## src/rtl/instr_stream_encoder_pkg.sv

```systemverilog
// Shared definitions for the instruction stream encoder.
//  - Opcode values, identical to the control decoder's table.
//  - Instruction format classes used to pick the field packing.
//  - Loader FSM state constants.
//  - Helper that checks whether a signed immediate fits a field's legal range.
package instr_stream_encoder_pkg;

  localparam logic [3:0] OP_ADD    = 4'h0;
  localparam logic [3:0] OP_SUB    = 4'h1;
  localparam logic [3:0] OP_RED    = 4'h2;
  localparam logic [3:0] OP_XOR    = 4'h3;
  localparam logic [3:0] OP_SLL    = 4'h4;
  localparam logic [3:0] OP_SRA    = 4'h5;
  localparam logic [3:0] OP_ROR    = 4'h6;
  localparam logic [3:0] OP_PADDSB = 4'h7;
  localparam logic [3:0] OP_LW     = 4'h8;
  localparam logic [3:0] OP_SW     = 4'h9;
  localparam logic [3:0] OP_LHB    = 4'hA;
  localparam logic [3:0] OP_LLB    = 4'hB;
  localparam logic [3:0] OP_B      = 4'hC;
  localparam logic [3:0] OP_BR     = 4'hD;
  localparam logic [3:0] OP_PCS    = 4'hE;
  localparam logic [3:0] OP_HLT    = 4'hF;

  // Loader FSM states (plain constants so older tools can dump them as-is)
  localparam logic [1:0] ST_IDLE  = 2'd0;
  localparam logic [1:0] ST_LOAD  = 2'd1;
  localparam logic [1:0] ST_DRAIN = 2'd2;
  localparam logic [1:0] ST_DONE  = 2'd3;

  typedef enum logic [2:0] {
    FMT_RRR,     // {op, rd, rs, rt}
    FMT_SHIFT,   // {op, rd, rs, imm[3:0]}, unsigned shift amount
    FMT_MEM,     // {op, rd, rs, imm[3:0]}, signed word offset
    FMT_BYTE,    // {op, rd, imm[7:0]}
    FMT_BRANCH,  // {op, cond, imm[8:0]}
    FMT_BREG,    // {op, cond, 0, rs, 0000}
    FMT_PCS,     // {op, rd, 00000000}
    FMT_HALT     // {op, 000000000000}
  } instr_fmt_t;

  function automatic instr_fmt_t op_format(input logic [3:0] op);
    instr_fmt_t fmt;
    case (op)
      OP_ADD, OP_SUB, OP_RED, OP_XOR, OP_PADDSB: fmt = FMT_RRR;
      OP_SLL, OP_SRA, OP_ROR:                    fmt = FMT_SHIFT;
      OP_LW, OP_SW:                              fmt = FMT_MEM;
      OP_LHB, OP_LLB:                            fmt = FMT_BYTE;
      OP_B:                                      fmt = FMT_BRANCH;
      OP_BR:                                     fmt = FMT_BREG;
      OP_PCS:                                    fmt = FMT_PCS;
      default:                                   fmt = FMT_HALT;
    endcase
    return fmt;
  endfunction

  // The immediate arrives as a 16-bit two's complement value; LLB/LHB accept
  // both signed and unsigned byte views, hence asymmetric bounds.
  function automatic logic imm_fits(input logic signed [15:0] value, input int lo, input int hi);
    return (int'(value) >= lo) && (int'(value) <= hi);
  endfunction

endpackage

```

## src/rtl/instr_stream_encoder_field_pack.sv

```systemverilog
// Combinational field packer: turns one {opcode, rd, rs, rt, cond, imm} tuple
// into a 16-bit instruction word and reports whether the immediate fits the
// field it is packed into. Fields an opcode does not use are ignored.
// Ports:
//  opcode, rd, rs, rt  in  4   instruction fields
//  cond                in  3   branch condition (B/BR)
//  imm                 in  16  signed immediate before truncation
//  word                out 16  packed instruction
//  range_ok            out 1   immediate is legal for this opcode
module instr_stream_encoder_field_pack
  import instr_stream_encoder_pkg::*;
(
  input  logic [3:0]  opcode,
  input  logic [3:0]  rd,
  input  logic [3:0]  rs,
  input  logic [3:0]  rt,
  input  logic [2:0]  cond,
  input  logic [15:0] imm,
  output logic [15:0] word,
  output logic        range_ok
);

  // Select packing by format class; HLT is the fall-through encoding.
  always_comb begin
    word     = {opcode, 12'h000};
    range_ok = 1'b1;
    case (op_format(opcode))
      FMT_RRR: word = {opcode, rd, rs, rt};
      FMT_SHIFT: begin
        word     = {opcode, rd, rs, imm[3:0]};
        range_ok = imm_fits($signed(imm), 0, 15);
      end
      FMT_MEM: begin
        // Decoder sign-extends bit 3, so only -8..7 survives the round trip
        word     = {opcode, rd, rs, imm[3:0]};
        range_ok = imm_fits($signed(imm), -8, 7);
      end
      FMT_BYTE: begin
        word     = {opcode, rd, imm[7:0]};
        range_ok = imm_fits($signed(imm), -128, 255);
      end
      FMT_BRANCH: begin
        word     = {opcode, cond, imm[8:0]};
        range_ok = imm_fits($signed(imm), -256, 255);
      end
      FMT_BREG: word = {opcode, cond, 1'b0, rs, 4'h0};
      FMT_PCS:  word = {opcode, rd, 8'h00};
      default:  word = {opcode, 12'h000};
    endcase
  end

endmodule

```

## src/rtl/instr_stream_encoder.sv

```systemverilog
// Instruction stream encoder: packs field tuples into 16-bit instruction words
// and streams them into instruction memory ahead of the core leaving reset.
// Stops on HLT (after its write is acknowledged) or on capacity overflow.
// Ports:
//  clk, rst                    clock, asynchronous active-high reset
//  start                       begin a new load (only from IDLE/DONE)
//  in_valid / in_ready         tuple handshake
//  opcode, rd, rs, rt, cond, imm  tuple fields
//  mem_we, mem_addr, mem_wdata write request, held until mem_ack
//  mem_ack                     memory accepted the write this cycle
//  done                        HLT written or overflow; level until start/rst
//  err, err_addr               sticky error flag and address of first bad tuple
//  word_count                  words acknowledged since start
module instr_stream_encoder
  import instr_stream_encoder_pkg::*;
#(
  parameter int                ADDR_W    = 16,
  parameter logic [ADDR_W-1:0] BASE_ADDR = '0,
  parameter int                MAX_WORDS = 1024
) (
  input  logic              clk,
  input  logic              rst,
  input  logic              start,
  input  logic              in_valid,
  output logic              in_ready,
  input  logic [3:0]        opcode,
  input  logic [3:0]        rd,
  input  logic [3:0]        rs,
  input  logic [3:0]        rt,
  input  logic [2:0]        cond,
  input  logic [15:0]       imm,
  output logic              mem_we,
  output logic [ADDR_W-1:0] mem_addr,
  output logic [15:0]       mem_wdata,
  input  logic              mem_ack,
  output logic              done,
  output logic              err,
  output logic [ADDR_W-1:0] err_addr,
  output logic [10:0]       word_count
);

  logic [1:0]        state;
  logic [15:0]       packed_word;
  logic              range_ok;
  logic              accept;
  logic              write_done;
  logic              overflow;
  logic [10:0]       eff_count;
  logic [ADDR_W-1:0] slot_addr;

  instr_stream_encoder_field_pack u_pack (
    .opcode   (opcode),
    .rd       (rd),
    .rs       (rs),
    .rt       (rt),
    .cond     (cond),
    .imm      (imm),
    .word     (packed_word),
    .range_ok (range_ok)
  );

  // A new tuple may be taken in the same cycle the previous write is acked.
  // In that case the acked word already counts toward the slot the new tuple
  // would occupy, so the slot index is word_count plus the outstanding write.
  assign in_ready   = (state == ST_LOAD) && (!mem_we || mem_ack);
  assign accept     = in_valid && in_ready;
  assign write_done = mem_we && mem_ack;
  assign eff_count  = word_count + {10'b0, mem_we};
  assign overflow   = (eff_count >= 11'(MAX_WORDS));
  assign slot_addr  = BASE_ADDR + (ADDR_W'(eff_count) << 1);
  assign mem_addr   = BASE_ADDR + (ADDR_W'(word_count) << 1);

  // Loader FSM with the output register, word counter and first-error capture.
  // Reset is asynchronous so an in-flight write request drops immediately.
  always_ff @(posedge clk or posedge rst) begin
    if (rst) begin
      state      <= ST_IDLE;
      mem_we     <= 1'b0;
      mem_wdata  <= '0;
      done       <= 1'b0;
      err        <= 1'b0;
      err_addr   <= '0;
      word_count <= '0;
    end else begin
      case (state)
        ST_IDLE, ST_DONE: begin
          if (start) begin
            state      <= ST_LOAD;
            word_count <= '0;
            err        <= 1'b0;
            done       <= 1'b0;
            err_addr   <= '0;
          end
        end
        ST_LOAD: begin
          if (write_done) begin
            mem_we     <= 1'b0;
            word_count <= word_count + 11'd1;
          end
          if (accept) begin
            if (overflow) begin
              err   <= 1'b1;
              if (!err) err_addr <= slot_addr;
              done  <= 1'b1;
              state <= ST_DONE;
            end else if (!range_ok) begin
              err <= 1'b1;
              if (!err) err_addr <= slot_addr;
            end else begin
              mem_we    <= 1'b1;
              mem_wdata <= packed_word;
              if (opcode == OP_HLT) state <= ST_DRAIN;
            end
          end
        end
        ST_DRAIN: begin
          if (write_done) begin
            mem_we     <= 1'b0;
            word_count <= word_count + 11'd1;
            done       <= 1'b1;
            state      <= ST_DONE;
          end
        end
        default: begin
          state  <= ST_IDLE;
          mem_we <= 1'b0;
        end
      endcase
    end
  end

endmodule

```

## config.mk

```make
export PLATFORM = ihp-sg13g2
export DESIGN_NAME = instr_stream_encoder
export DESIGN_NICKNAME = d
export VERILOG_FILES = /design/src/rtl/instr_stream_encoder_pkg.sv /design/src/rtl/instr_stream_encoder_field_pack.sv /design/src/rtl/instr_stream_encoder.sv
export SDC_FILE = /design/constraint.sdc
export NUM_CORES = 1
export LEC_CHECK = 0
export BUFFER_PORTS_ARGS = -buffer_cell sg13g2_buf_1
export CAP_MARGIN = 0
export CORE_MARGIN = 30
export CORE_UTILIZATION = 46
export DETAILED_ROUTE_END_ITERATION = 8
export HOLD_SLACK_MARGIN = 0.08
export PLACE_DENSITY = 0.78
export SYNTH_ARGS = -nofsm -noshare
export SYNTH_HDL_FRONTEND = slang
export SYNTH_SLANG_ARGS = --single-unit
```

## constraint.sdc

```tcl
create_clock -name clk -period 1.5 [get_ports clk]
set_input_delay 0.15 -clock clk [delete_from_list [all_inputs] [get_ports clk]]
set_output_delay 0.15 -clock clk [all_outputs]
set_load 0.05 [all_outputs]
```

# Word level (Yosys, flattened, before mapping)
# Memory sizes are Yosys's and may differ from the RTL's.
# Index checks and enable logic that the tools add are counted.
[totals]
ff_bits = 48
romBits = 48
input_bits = 40
out_inout_bits = 63
wordCells = 90
n_memories = 1
[memory_table]
columns = ["name", "depth", "width", "read_ports", "rd_ports_with_merged_regs", "wr", "line_no", "text"]
rows = [
  ["(name not given)", 16, 3, 1, 0, 0, "instr_stream_encoder_pkg.sv:44", "case (op)"],
]
[classes]
n_addsub = 2
n_lt_le_gt_ge = 8
n_eq_ne = 18
mux = 32
n_bitwise = 1
reduce_logical = 21
[ops]
columns = ["cell", "count"]
rows = [
  ["$mux W16", 5],
  ["$pmux W12 S6", 1],
  ["$pmux W16 S2", 1],
  ["$mux W11", 2],
  ["$pmux W11 S2", 1],
  ["$ge A16 B1 Y1 const B", 1],
  ["$ge A16 B4 Y1 const B", 1],
  ["$ge A16 B8 Y1 const B", 1],
  ["$ge A16 B9 Y1 const B", 1],
  ["$le A16 B4 Y1 const B", 1],
  ["$le A16 B5 Y1 const B", 1],
  ["$le A16 B9 Y1 const B", 1],
  ["$mux W2", 6],
  ["$reduce_and A4 Y1", 3],
  ["$add A11 B1 Y11", 1],
  ["$add A11 B1 Y11 const B", 1],
  ["$ge A11 B11 Y1 const B", 1],
  ["$mux W1", 11],
  ["$eq A3 B3 Y1 const B", 3],
  ["$ne A2 B2 Y1 const B", 4],
  ["$logic_and A1 B1 Y1", 7],
  ["$eq A3 B2 Y1 const B", 2],
  ["$ne A3 B3 Y1 const B", 2],
  ["$pmux W2 S3", 1],
  ["other kinds (18)", 23],
]

# Longest topological paths before layout
# Gate-level depths: netlist of the first run.
[depth]
depth_word = 7
mapped_depth = 9
depth_no_buf = 6

# Modules after synthesis
# Synthesis of the first run repeated with hierarchy kept, for this count alone.
[hier_totals]
cells_unflattened = 316
area_unflattened_um2 = 4829.6
[by_module_without_submodules]
columns = ["mod", "n_inst", "cells_each", "area_per_inst_um2", "seq_area_each_um2"]
rows = [
  ["instr_stream_encoder", 1, 245, 4196.6, 2106.5],
  ["instr_stream_encoder_field_pack", 1, 71, 633.0, 0.0],
]

# Worst setup path after synthesis of the first run
# No wires, ideal clock.
[synth_path]
path_kind = "register to register"
startpoint = "register word_count[0]"
endpoint = "register mem_wdata[0]"
setup_ns = 0.121
arrival_time_ns = 1.556
required_ns = 1.379
slack_ns = -0.177
stages_incl_launch_ff = 10
n_path_buf = 3
synth_period_minus_slack_ns = 1.677
path_cell_list = "dfrbpq_1 > buf_8 > nand4_1 > nor4_2 > xnor2_1 > nand4_1 > a21o_1 > buf_8 > buf_16 > mux2_1"
[synth_between]
elab_chain_len = 4
[synth_lines]
columns = ["item", "line_no", "text"]
rows = [
  ["start: declaration", "instr_stream_encoder.sv:39", "output logic [10:0] word_count"],
  ["start signal: assignment", "instr_stream_encoder.sv:98", "word_count <= word_count + 11'd1;"],
  ["start signal: assignment", "instr_stream_encoder.sv:119", "word_count <= word_count + 11'd1;"],
  ["$add A11 B1 Y11", "instr_stream_encoder.sv:68", "assign eff_count = word_count + {10'b0, mem_we};"],
  ["$ge A11 B11 Y1", "instr_stream_encoder.sv:69", "assign overflow = (eff_count >= 11'(MAX_WORDS));"],
  ["$not A1 Y1 (no line)", "--", ""],
  ["$reduce_and A4 Y1 (no line)", "--", ""],
  ["end signal: assignment", "instr_stream_encoder.sv:111", "mem_wdata <= packed_word;"],
  ["end: declaration", "instr_stream_encoder.sv:34", "output logic [15:0] mem_wdata,"],
]
# Every way passes these cells.
# A chain may end at the register's enable or synchronous reset.

# Final worst setup path of the first run
[layout_path]
startpoint = "register word_count[2]"
endpoint = "register mem_wdata[8]"
# The elaborated chain is that of the path after synthesis.

==> run_results.csv, run 1 <==
group,metric,value,unit
layout,final-seq-area,2120,um2
status,status,"complete, no violations",
timing,timing.fmax,714,MHz
routing,via_count,2227,
timing,relSlewSlack,0.898,
placed_design,dp_hpwl,9290,um
critical_path,critPathKind,"flip-flop to flip-flop",
routing,routed-wl-metal3,4290,um
routing,wl,10800,um
clock_network,ctsResizeCount,0,
power,p_leak,287,nW
routing,drc_errors,0,
routing,first_iter_violations,92,
timing,rsz0062_at_grt,"no",
clock_network,root_buffer,"buf_4",
critical_path,cpMaxStageDelayCell,"dfrbpq_2",
layout,layout_commonest_cell,"buf_1",
routing,firstDrtPassIters,4,
placed_design,io_buffers,92,
critical_path,critPathMaxFanout,7,
critical_path,slowest_delay,220,ps
clock_network,insertion_delay,230,ps
global_route,grt_pass1_vias,2273,
clock_network,htreeDepth,3,
clock_network,cts_hold_buf,0,
routing,routedWlPerCell,26.3,um
critical_path,cp-start-kind,"flip-flop",
timing,finalHoldViolCount,0,
timing,drv_fanout,0,
timing,min_period,1400,ps
layout,area_delta_synth_final,19.8,%
critical_path,cp.arrival,1520,ps
logic_synthesis,synth.distinct_cells,29,
logic_synthesis,synth_warnings,1,
timing,worst_slew_pin_slew,257,ps
critical_path,required,1620,ps
clock_network,numCtsBuffers,9,
global_route,gr-usage-all-layers,0.0569,
logic_synthesis,syn_area,4630,um2
critical_path,worst-path-buf-inv,1,
clock_network,cts_tree,"built",
global_route,grt_first_pass_wirelength,15800,um
critical_path,crit_chain,"nand4_1 -> nor4_2 -> xnor2_1 -> nand4_1 -> a21o_1 -> buf_4 -> mux2_1",
global_route,overflow,0,
layout,drive_gt1_frac,0.0562,
die,die_h,160,um
clock_network,path_clk_slew,50,ps
layout,fill_cells,568,
critical_path,critical_path.top_delay_family,"simple AND/OR/NAND/NOR gates",
timing,drv_slew,0,
timing,finalClockSkew,8.49,ps
layout,multi_input_area,2110,um2
power,peakVddDrop,12.8,mV
logic_synthesis,synth_cells,288,
layout,fin_nets,444,
placed_design,globalplace.congestion,0.524,
clock_network,clock-sinks,43,
die,start_util,0.472,
layout,final_cell_mix,"buf_1, dfrbpq_1, mux2_1, nor2_1",
die,core,9810,um2
timing,period_share,0.934,
routing,route.metal4.wl,262,um
logic_synthesis,synth.avg_cell_area,16.1,um2
placed_design,pre_cts_ws,69.5,ps
routing,wirelength_metal2,6230,um
timing,finalSetupViolations,0,
critical_path,worst_path_most_repeated_cell,"nand4_1",
global_route,antenna_found_initial,0,
logic_synthesis,synthFlopType,"dfrbpq_1",
critical_path,endpoint_kind,"flip-flop",
timing,worst_slack,99.7,ps
timing,tns,0,ps
global_route,grt_max_degree,9,
die,dieArea,25700,um2
worst_hold_path,hold_path.class,"input port to flip-flop",
clock_network,clockBufferDepth,2,
power,cellPowerDensity,772,nW/um2
die,fp-row-count,26,
flow_run,cap_violations,0,
routing,drt-vias-per-instance,5.44,
die,taps,0,
die,io_pins,103,
die,die_width,160,um
logic_synthesis,ys_seq_area_frac,0.455,
logic_synthesis,synth-seq-cells,43,
layout,diodes,0,
routing,ant_nets,0,
## layer usage
layer   part of all wire  GRT usage  vias to the layer above
Metal2              0.58      0.153                      972
Metal1                 -          -                     1215
Metal5                 0          0                        -
Metal3              0.40     0.0806                       40
Metal4             0.024    0.00226                        0
## worst reg2reg max path, stage delays in order, from the launching register on
cell	delay, ps
dfrbpq_2	220
nand4_1	170
nor4_2	160
xnor2_1	150
nand4_1	110
a21o_1	200
buf_4	130
mux2_1	140
## power breakdown
part	switching (mW)	internal (mW)
combinational	1.09	0.594
sequential	0.116	1.99
clock	0.254	0.245
total	1.46	2.83
## repair_timing
| action | 4_1_cts | 5_1_grt |
|---|---|---|
| setup endpoints to repair | 0 | 8 |
| setup buffers | 0 | 2 |
| hold endpoints to repair | 0 | 0 |
## layout make-up
| class | instances | share of cell area |
|---|---|---|
| clock buffers | 11 | 0.0262 |
| clock inverters | 5 | 0.00491 |
| inverters | 20 | 0.0196 |
| multi-input cells | 193 | 0.380 |
| flip-flops and latches | 43 | 0.382 |
| tie cells | 10 | 0.0131 |
| repair buffers | 127 | 0.174 |
## synthesized netlist by cell type, drive strengths merged (3+ instances only)
cell    number  area, um2
a21o         4       50.8
a21oi       10       90.7
a22oi       10        108
and2         4       36.3
and3         3       38.1
buf         31        299
dfrbpq      43       2110
inv         20        109
mux2        29        526
nand2       25        181
nand2b       5       45.4
nand3       11       99.8
nand4        7       76.2
nor2        29        210
nor2b        7       67.1
nor4         5       65.3
o21ai       18        163
or2          4       36.3
xnor2       10        145
xor2         9        131
## worst paths after layout
| check | cells after the start | endpoint | slack [ps] | startpoint |
|---|---|---|---|---|
| min in group asynchronous | 2 | err_addr[11] | 210 | rst |
| max in group asynchronous | 4 | mem_wdata[1] | 850 | rst |
| min | 3 | err | 130 | in_valid |
| max | 7 | mem_wdata[8] | 100 | word_count[2] |
| max reg2reg | 7 | mem_wdata[8] | 100 | word_count[2] |
| min reg2reg | 2 | done | 290 | done |
## cells by family (layout without fill, tap and decap cells)
kind of cell,count (synthesis),after routing,synth area share
AND/OR/NAND/NOR,103,103,0.193
XOR/XNOR,19,19,0.0596
buffers and inverters,51,163,0.0882
AO/OA/AOI/OAI,42,42,0.0893
multiplexers,29,29,0.114
other,1,10,0.00157
flip-flops,43,43,0.455
## metrics by stage
step           instance area [um2]  hold WS (ps)  power (mW)  utilization  std cells
3_3_place_gp                  5360           276        3.78        0.546        391
3_5_place_dp                  5360           282        3.81        0.546        391
2_1_floorplan                 4710           258        3.40            -        297
6_report                      5550           131        4.28        0.565        409
5_1_grt                       5550           135        4.49        0.565        409
4_1_cts                       5530           124        4.31        0.564        407
## state kept, by name, indices dropped and copies added, names as in the netlist
| register | cells |
|---|---|
| err | 1 |
| mem_wdata | 16 |
| done | 1 |
| word_count | 11 |
| mem_we | 1 |
| err_addr | 11 |
| state | 2 |
Note: power is estimated with default switching activity, not from simulation.
==> run 2: changes to the inputs <==
- GPL_TIMING_DRIVEN: not set -> 0
==> run_results.csv, run 2 (synthesized netlist as in run 1, its figures left out) <==
group,metric,value,unit
placed_design,io_buffers,90,
layout,fill_cells,544,
clock_network,clock-sinks,43,
clock_network,cts_hold_buf,0,
global_route,antenna_found_initial,0,
die,die_width,160,um
layout,final_cells,440,
clock_network,insertion_delay,230,ps
status,status,"complete, no violations",
timing,min_period,1490,ps
routing,via_count,2387,
worst_hold_path,min_to,"err",
placed_design,place_inst,405,
layout,area_delta_synth_final,27.0,%
global_route,grt_first_pass_wirelength,17100,um
die,die_h,160,um
layout,design_area,5880,um2
clock_network,numCtsBuffers,9,
placed_design,globalplace.congestion,0.523,
layout,fin_nets,475,
layout,diodes,0,
critical_path,critPathMaxFanout,8,
clock_network,cts_tree,"built",
layout,multi_input_area,2120,um2
critical_path,rr_startpoint,"word_count[3]",
power,cellPowerDensity,750,nW/um2
timing,rsz0062_at_grt,"yes",
routing,wirelength_metal2,6850,um
global_route,overflow,0,
timing,drv_fanout,0,
flow_run,cap_violations,0,
global_route,grt_pass1_vias,2390,
layout,largest_reg_flops,16,
critical_path,critPathKind,"flip-flop to flip-flop",
routing,routed-wl-metal3,4500,um
routing,drt-vias-per-instance,5.43,
critical_path,cp.arrival,1600,ps
layout,layout_commonest_cell,"buf_1",
layout,final_cell_mix,"buf_1, dfrbpq_1, mux2_1, nor2_1, inv_1",
die,start_util,0.472,
critical_path,endpoint_kind,"flip-flop",
timing,period_share,0.994,
timing,tns,0,ps
placed_design,dp_hpwl,9500,um
timing,finalHoldViolCount,0,
worst_hold_path,min_path_cells,3,
power,total_power,4.41,mW
die,dieArea,25700,um2
clock_network,root_buffer,"buf_4",
routing,first_iter_violations,155,
clock_network,path_clk_slew,50,ps
clock_network,htreeDepth,3,
die,io_pins,103,
layout,final-seq-area,2120,um2
die,taps,0,
critical_path,required,1610,ps
global_route,gr-usage-all-layers,0.0604,
global_route,grt_max_degree,9,
placed_design,dpl_cell_area,5500,um2
routing,route.metal4.wl,342,um
layout,regMostFlops,"mem_wdata",
routing,drc_errors,0,
timing,timing.fmax,670,MHz
power,p_leak,273,nW
layout,drive_gt1_frac,0.0750,
die,core,9810,um2
timing,finalClockSkew,8.02,ps
timing,relSlewSlack,0.896,
timing,worst_slew_pin_slew,260,ps
routing,firstDrtPassIters,4,
routing,wl,11700,um
timing,finalSetupViolations,0,
routing,ant_nets,0,
layout,fin_util,0.599,
timing,drv_slew,0,
power,peakVddDrop,6.47,mV
critical_path,rrSetupSlack,8,ps
critical_path,cp-start-kind,"flip-flop",
worst_hold_path,hold_path.class,"input port to flip-flop",
die,fp-row-count,26,
critical_path,r2r_cells,9,
routing,routedWlPerCell,26.6,um
worst_hold_path,hold_start,"in_valid",
clock_network,clockBufferDepth,2,
critical_path,reg2reg_to,"mem_wdata[5]",
layout,largestRegisters,"mem_wdata (16), err_addr (11), word_count (11)",
run 2: cell types whose count changed in the layout (fill, tap and decap cells not counted), sizes merged:
cell,change
buf,+31
run 2: cell type report:
| class | instances | share of cell area |
|---|---|---|
| Multi-Input combinational cell | 193 | 0.361 |
| Sequential cell | 43 | 0.360 |
| Timing Repair Buffer | 129 | 0.173 |
| Buffer | 29 | 0.0453 |
| Clock buffer | 11 | 0.0247 |
| Inverter | 20 | 0.0185 |
| Tie cell | 10 | 0.0123 |
| Clock inverter | 5 | 0.00463 |
run 2: metal layers:
layer,GRT usage,up-vias,share of wire
Metal1,-,1277,-
Metal2,0.167,1037,0.59
Metal3,0.0841,71,0.38
Metal4,0,2,0.029
Metal5,0,-,0.0010
run 2: worst max-delay path by stage:
stage	from	endpoint	slack (ps)	cells past startpoint
finish	word_count[3]	mem_wdata[5]	8	9
global route	word_count[3]	err_addr[11]	-70	10
CTS	word_count[0]	mem_wdata[5]	4	9
detailed placement	word_count[4]	mem_wdata[5]	-390	10
global placement	word_count[0]	mem_wdata[2]	-60	9
floorplan	word_count[0]	mem_wdata[0]	-30	9
run 2: per-stage QoR:
step	setup WS [ps]	hold slack, ps
2_1_floorplan	-27.2	258
3_3_place_gp	-60.8	281
3_5_place_dp	-390	290
4_1_cts	4.09	114
5_1_grt	-73.0	116
6_report	8.49	128
run 2: timing repair:
item                       4_1_cts  5_1_grt
setup buffers                   12        9
pin swaps                        5        6
gates resized for setup         12        8
gates cloned                     0        0
setup endpoints to repair       27       27
run 2: report_power, final:
group / internal [mW] / switching, mW
sequential: 1.99 / 0.120
clock: 0.246 / 0.266
combinational: 0.662 / 1.14
total: 2.89 / 1.52
run 2: worst max-delay path: stages, from the launching register on:
cell,delay [ps]
dfrbpq_2,210
buf_8,80
nand3_1,120
nor4_2,200
xnor2_1,140
nand4_1,130
a21o_2,200
buf_16,90
buf_16,70
mux2_1,130
==> run 3: changes to the inputs <==
==> constraint.sdc (replaced) <==
create_clock -name clk -period 1.5 [get_ports clk]
set_input_delay 0.225 -clock clk [delete_from_list [all_inputs] [get_ports clk]]
set_output_delay 0.225 -clock clk [all_outputs]
set_load 0.05 [all_outputs]
==> run_results.csv, run 3 (synthesized netlist as in run 1, its figures left out) <==
group,metric,value,unit
clock_network,clock-sinks,43,
status,status,"complete, no violations",
layout,drive_gt1_frac,0.0773,
timing,finalSetupViolations,0,
global_route,overflow,0,
timing,rsz0062_at_grt,"yes",
die,die_width,160,um
global_route,antenna_found_initial,0,
layout,fin_nets,475,
global_route,gr-usage-all-layers,0.0604,
timing,finalHoldViolCount,0,
routing,via_count,2398,
die,start_util,0.472,
power,pwr-share-seq,0.476,
critical_path,slowest_delay,210,ps
global_route,grt_pass1_vias,2390,
timing,min_period,1490,ps
clock_network,root_buffer,"buf_4",
layout,fin_util,0.600,
power,combPwrFrac,0.407,
critical_path,cp-start-kind,"flip-flop",
routing,firstDrtPassIters,4,
clock_network,clockBufferDepth,2,
layout,regMostFlops,"mem_wdata",
worst_hold_path,hold_path.class,"input port to flip-flop",
routing,ant_nets,0,
routing,wl,11700,um
timing,drv_fanout,0,
critical_path,critPathKind,"flip-flop to flip-flop",
placed_design,dp_hpwl,9500,um
placed_design,dpl_cell_area,5500,um2
flow_run,cap_violations,0,
timing,period_share,0.993,
clock_network,htreeDepth,3,
placed_design,io_buffers,90,
clock_network,numCtsBuffers,9,
clock_network,cts_tree,"built",
power,p_switching,1.53,mW
timing,relSlewSlack,0.896,
layout,diodes,0,
power,p_leak,273,nW
power,peakVddDrop,6.45,mV
placed_design,globalplace.congestion,0.523,
routing,first_iter_violations,158,
layout,fill_cells,543,
critical_path,cp.arrival,1600,ps
critical_path,worst_path_most_repeated_cell,"buf_16",
global_route,grt_max_degree,9,
clock_network,insertion_delay,230,ps
routing,drc_errors,0,
layout,layout_commonest_cell,"buf_1",
layout,largestRegisters,"mem_wdata (16), err_addr (11), word_count (11)",
timing,drv_slew,0,
power,total_power,4.42,mW
die,die_h,160,um
routing,routedWlPerCell,26.7,um
timing,finalClockSkew,9.72,ps
global_route,grt_first_pass_wirelength,17100,um
critical_path,cpMaxStageDelayCell,"dfrbpq_2",
die,core,9810,um2
critical_path,worst-path-buf-inv,3,
layout,area_delta_synth_final,27.2,%
critical_path,crit_chain,"buf_8 -> nand3_1 -> nor4_2 -> xnor2_1 -> nand4_1 -> a21o_2 -> buf_16 -> buf_16 -> mux2_1",
critical_path,critical_path.top_delay_family,"simple AND/OR/NAND/NOR gates",
layout,design_area,5890,um2
power,clkPwrFrac,0.117,
die,fp-row-count,26,
placed_design,place_inst,405,
die,taps,0,
power,cellPowerDensity,751,nW/um2
timing,worst_slew_pin_slew,260,ps
layout,largest_reg_flops,16,
clock_network,path_clk_slew,50,ps
die,io_pins,103,
die,dieArea,25700,um2
timing,holdWs,200,ps
critical_path,required,1610,ps
layout,final_cells,440,
layout,final_cell_mix,"buf_1, dfrbpq_1, mux2_1, nor2_1, inv_1",
power,internal_power,2.89,mW
critical_path,critPathMaxFanout,8,
routing,drt-vias-per-instance,5.45,
critical_path,endpoint_kind,"flip-flop",
power,switching_share,0.346,
timing,timing.fmax,671,MHz
[run 3: routing by layer]
layer	up-vias	track usage	wire [um]	share of wire
Metal5	-	0	0	0
Metal3	76	0.0841	4540	0.39
Metal2	1046	0.167	6740	0.57
Metal4	0	0	452	0.039
Metal1	1276	-	-	-
[run 3: tightest hold or removal path: cells and delay by family]
| kind | cells | cell delay [ps] |
|---|---|---|
| buffers and inverters | 1 | 70 |
| AOI/OAI and AO/OA | 1 | 50 |
| and+or+nand+nor | 1 | 50 |
[run 3: timing repair]
| action | CTS | global route |
|---|---|---|
| endpoints found under the setup margin | 27 | 27 |
| resized for setup | 12 | 9 |
| pin swaps | 5 | 6 |
| hold buffers | 0 | 0 |
| setup buffers | 12 | 9 |
| endpoints found under the hold margin | 0 | 0 |
[run 3: final cells by class]
cell class / instances / area [um2] / share of cell area
Multi-Input combinational cell: 193 / 2130 / 0.361
Sequential cell: 43 / 2120 / 0.360
Timing Repair Buffer: 129 / 1020 / 0.173
Buffer: 29 / 267 / 0.0453
Clock buffer: 11 / 145 / 0.0247
Inverter: 20 / 109 / 0.0185
Tie cell: 10 / 72.6 / 0.0123
Clock inverter: 5 / 27.2 / 0.00462
[run 3: worst paths after layout]
| kind | cells after the start | from | to | slack (ps) |
|---|---|---|---|---|
| setup / recovery | 9 | word_count[3] | mem_wdata[5] | 10 |
| hold reg to reg | 2 | done | done | 300 |
| max in group asynchronous | 5 | rst | mem_wdata[2] | 640 |
| setup reg to reg | 9 | word_count[3] | mem_wdata[5] | 10 |
| hold / removal | 3 | in_valid | err | 200 |
| min in group asynchronous | 3 | rst | mem_wdata[8] | 310 |
[run 3: stage by stage]
step	setup TNS [ps]	worst slack, ps
detailed placement	-6280	-390
global route	-1170	-73.0
floorplan	-245	-27.2
global placement	-1040	-60.8
CTS	0	4.09
finish	0	10.4
[run 3: power by group through the flow]
stage / Clock [mW] / Combinational, mW / Sequential [mW]
after global routing: 0.559 / 1.92 / 2.13
after floorplan: 0 / 0.802 / 2.59
final: 0.517 / 1.80 / 2.11
after global placement: 0 / 1.62 / 2.14
after CTS: 0.523 / 1.79 / 2.11
after detailed placement: 0 / 1.67 / 2.16
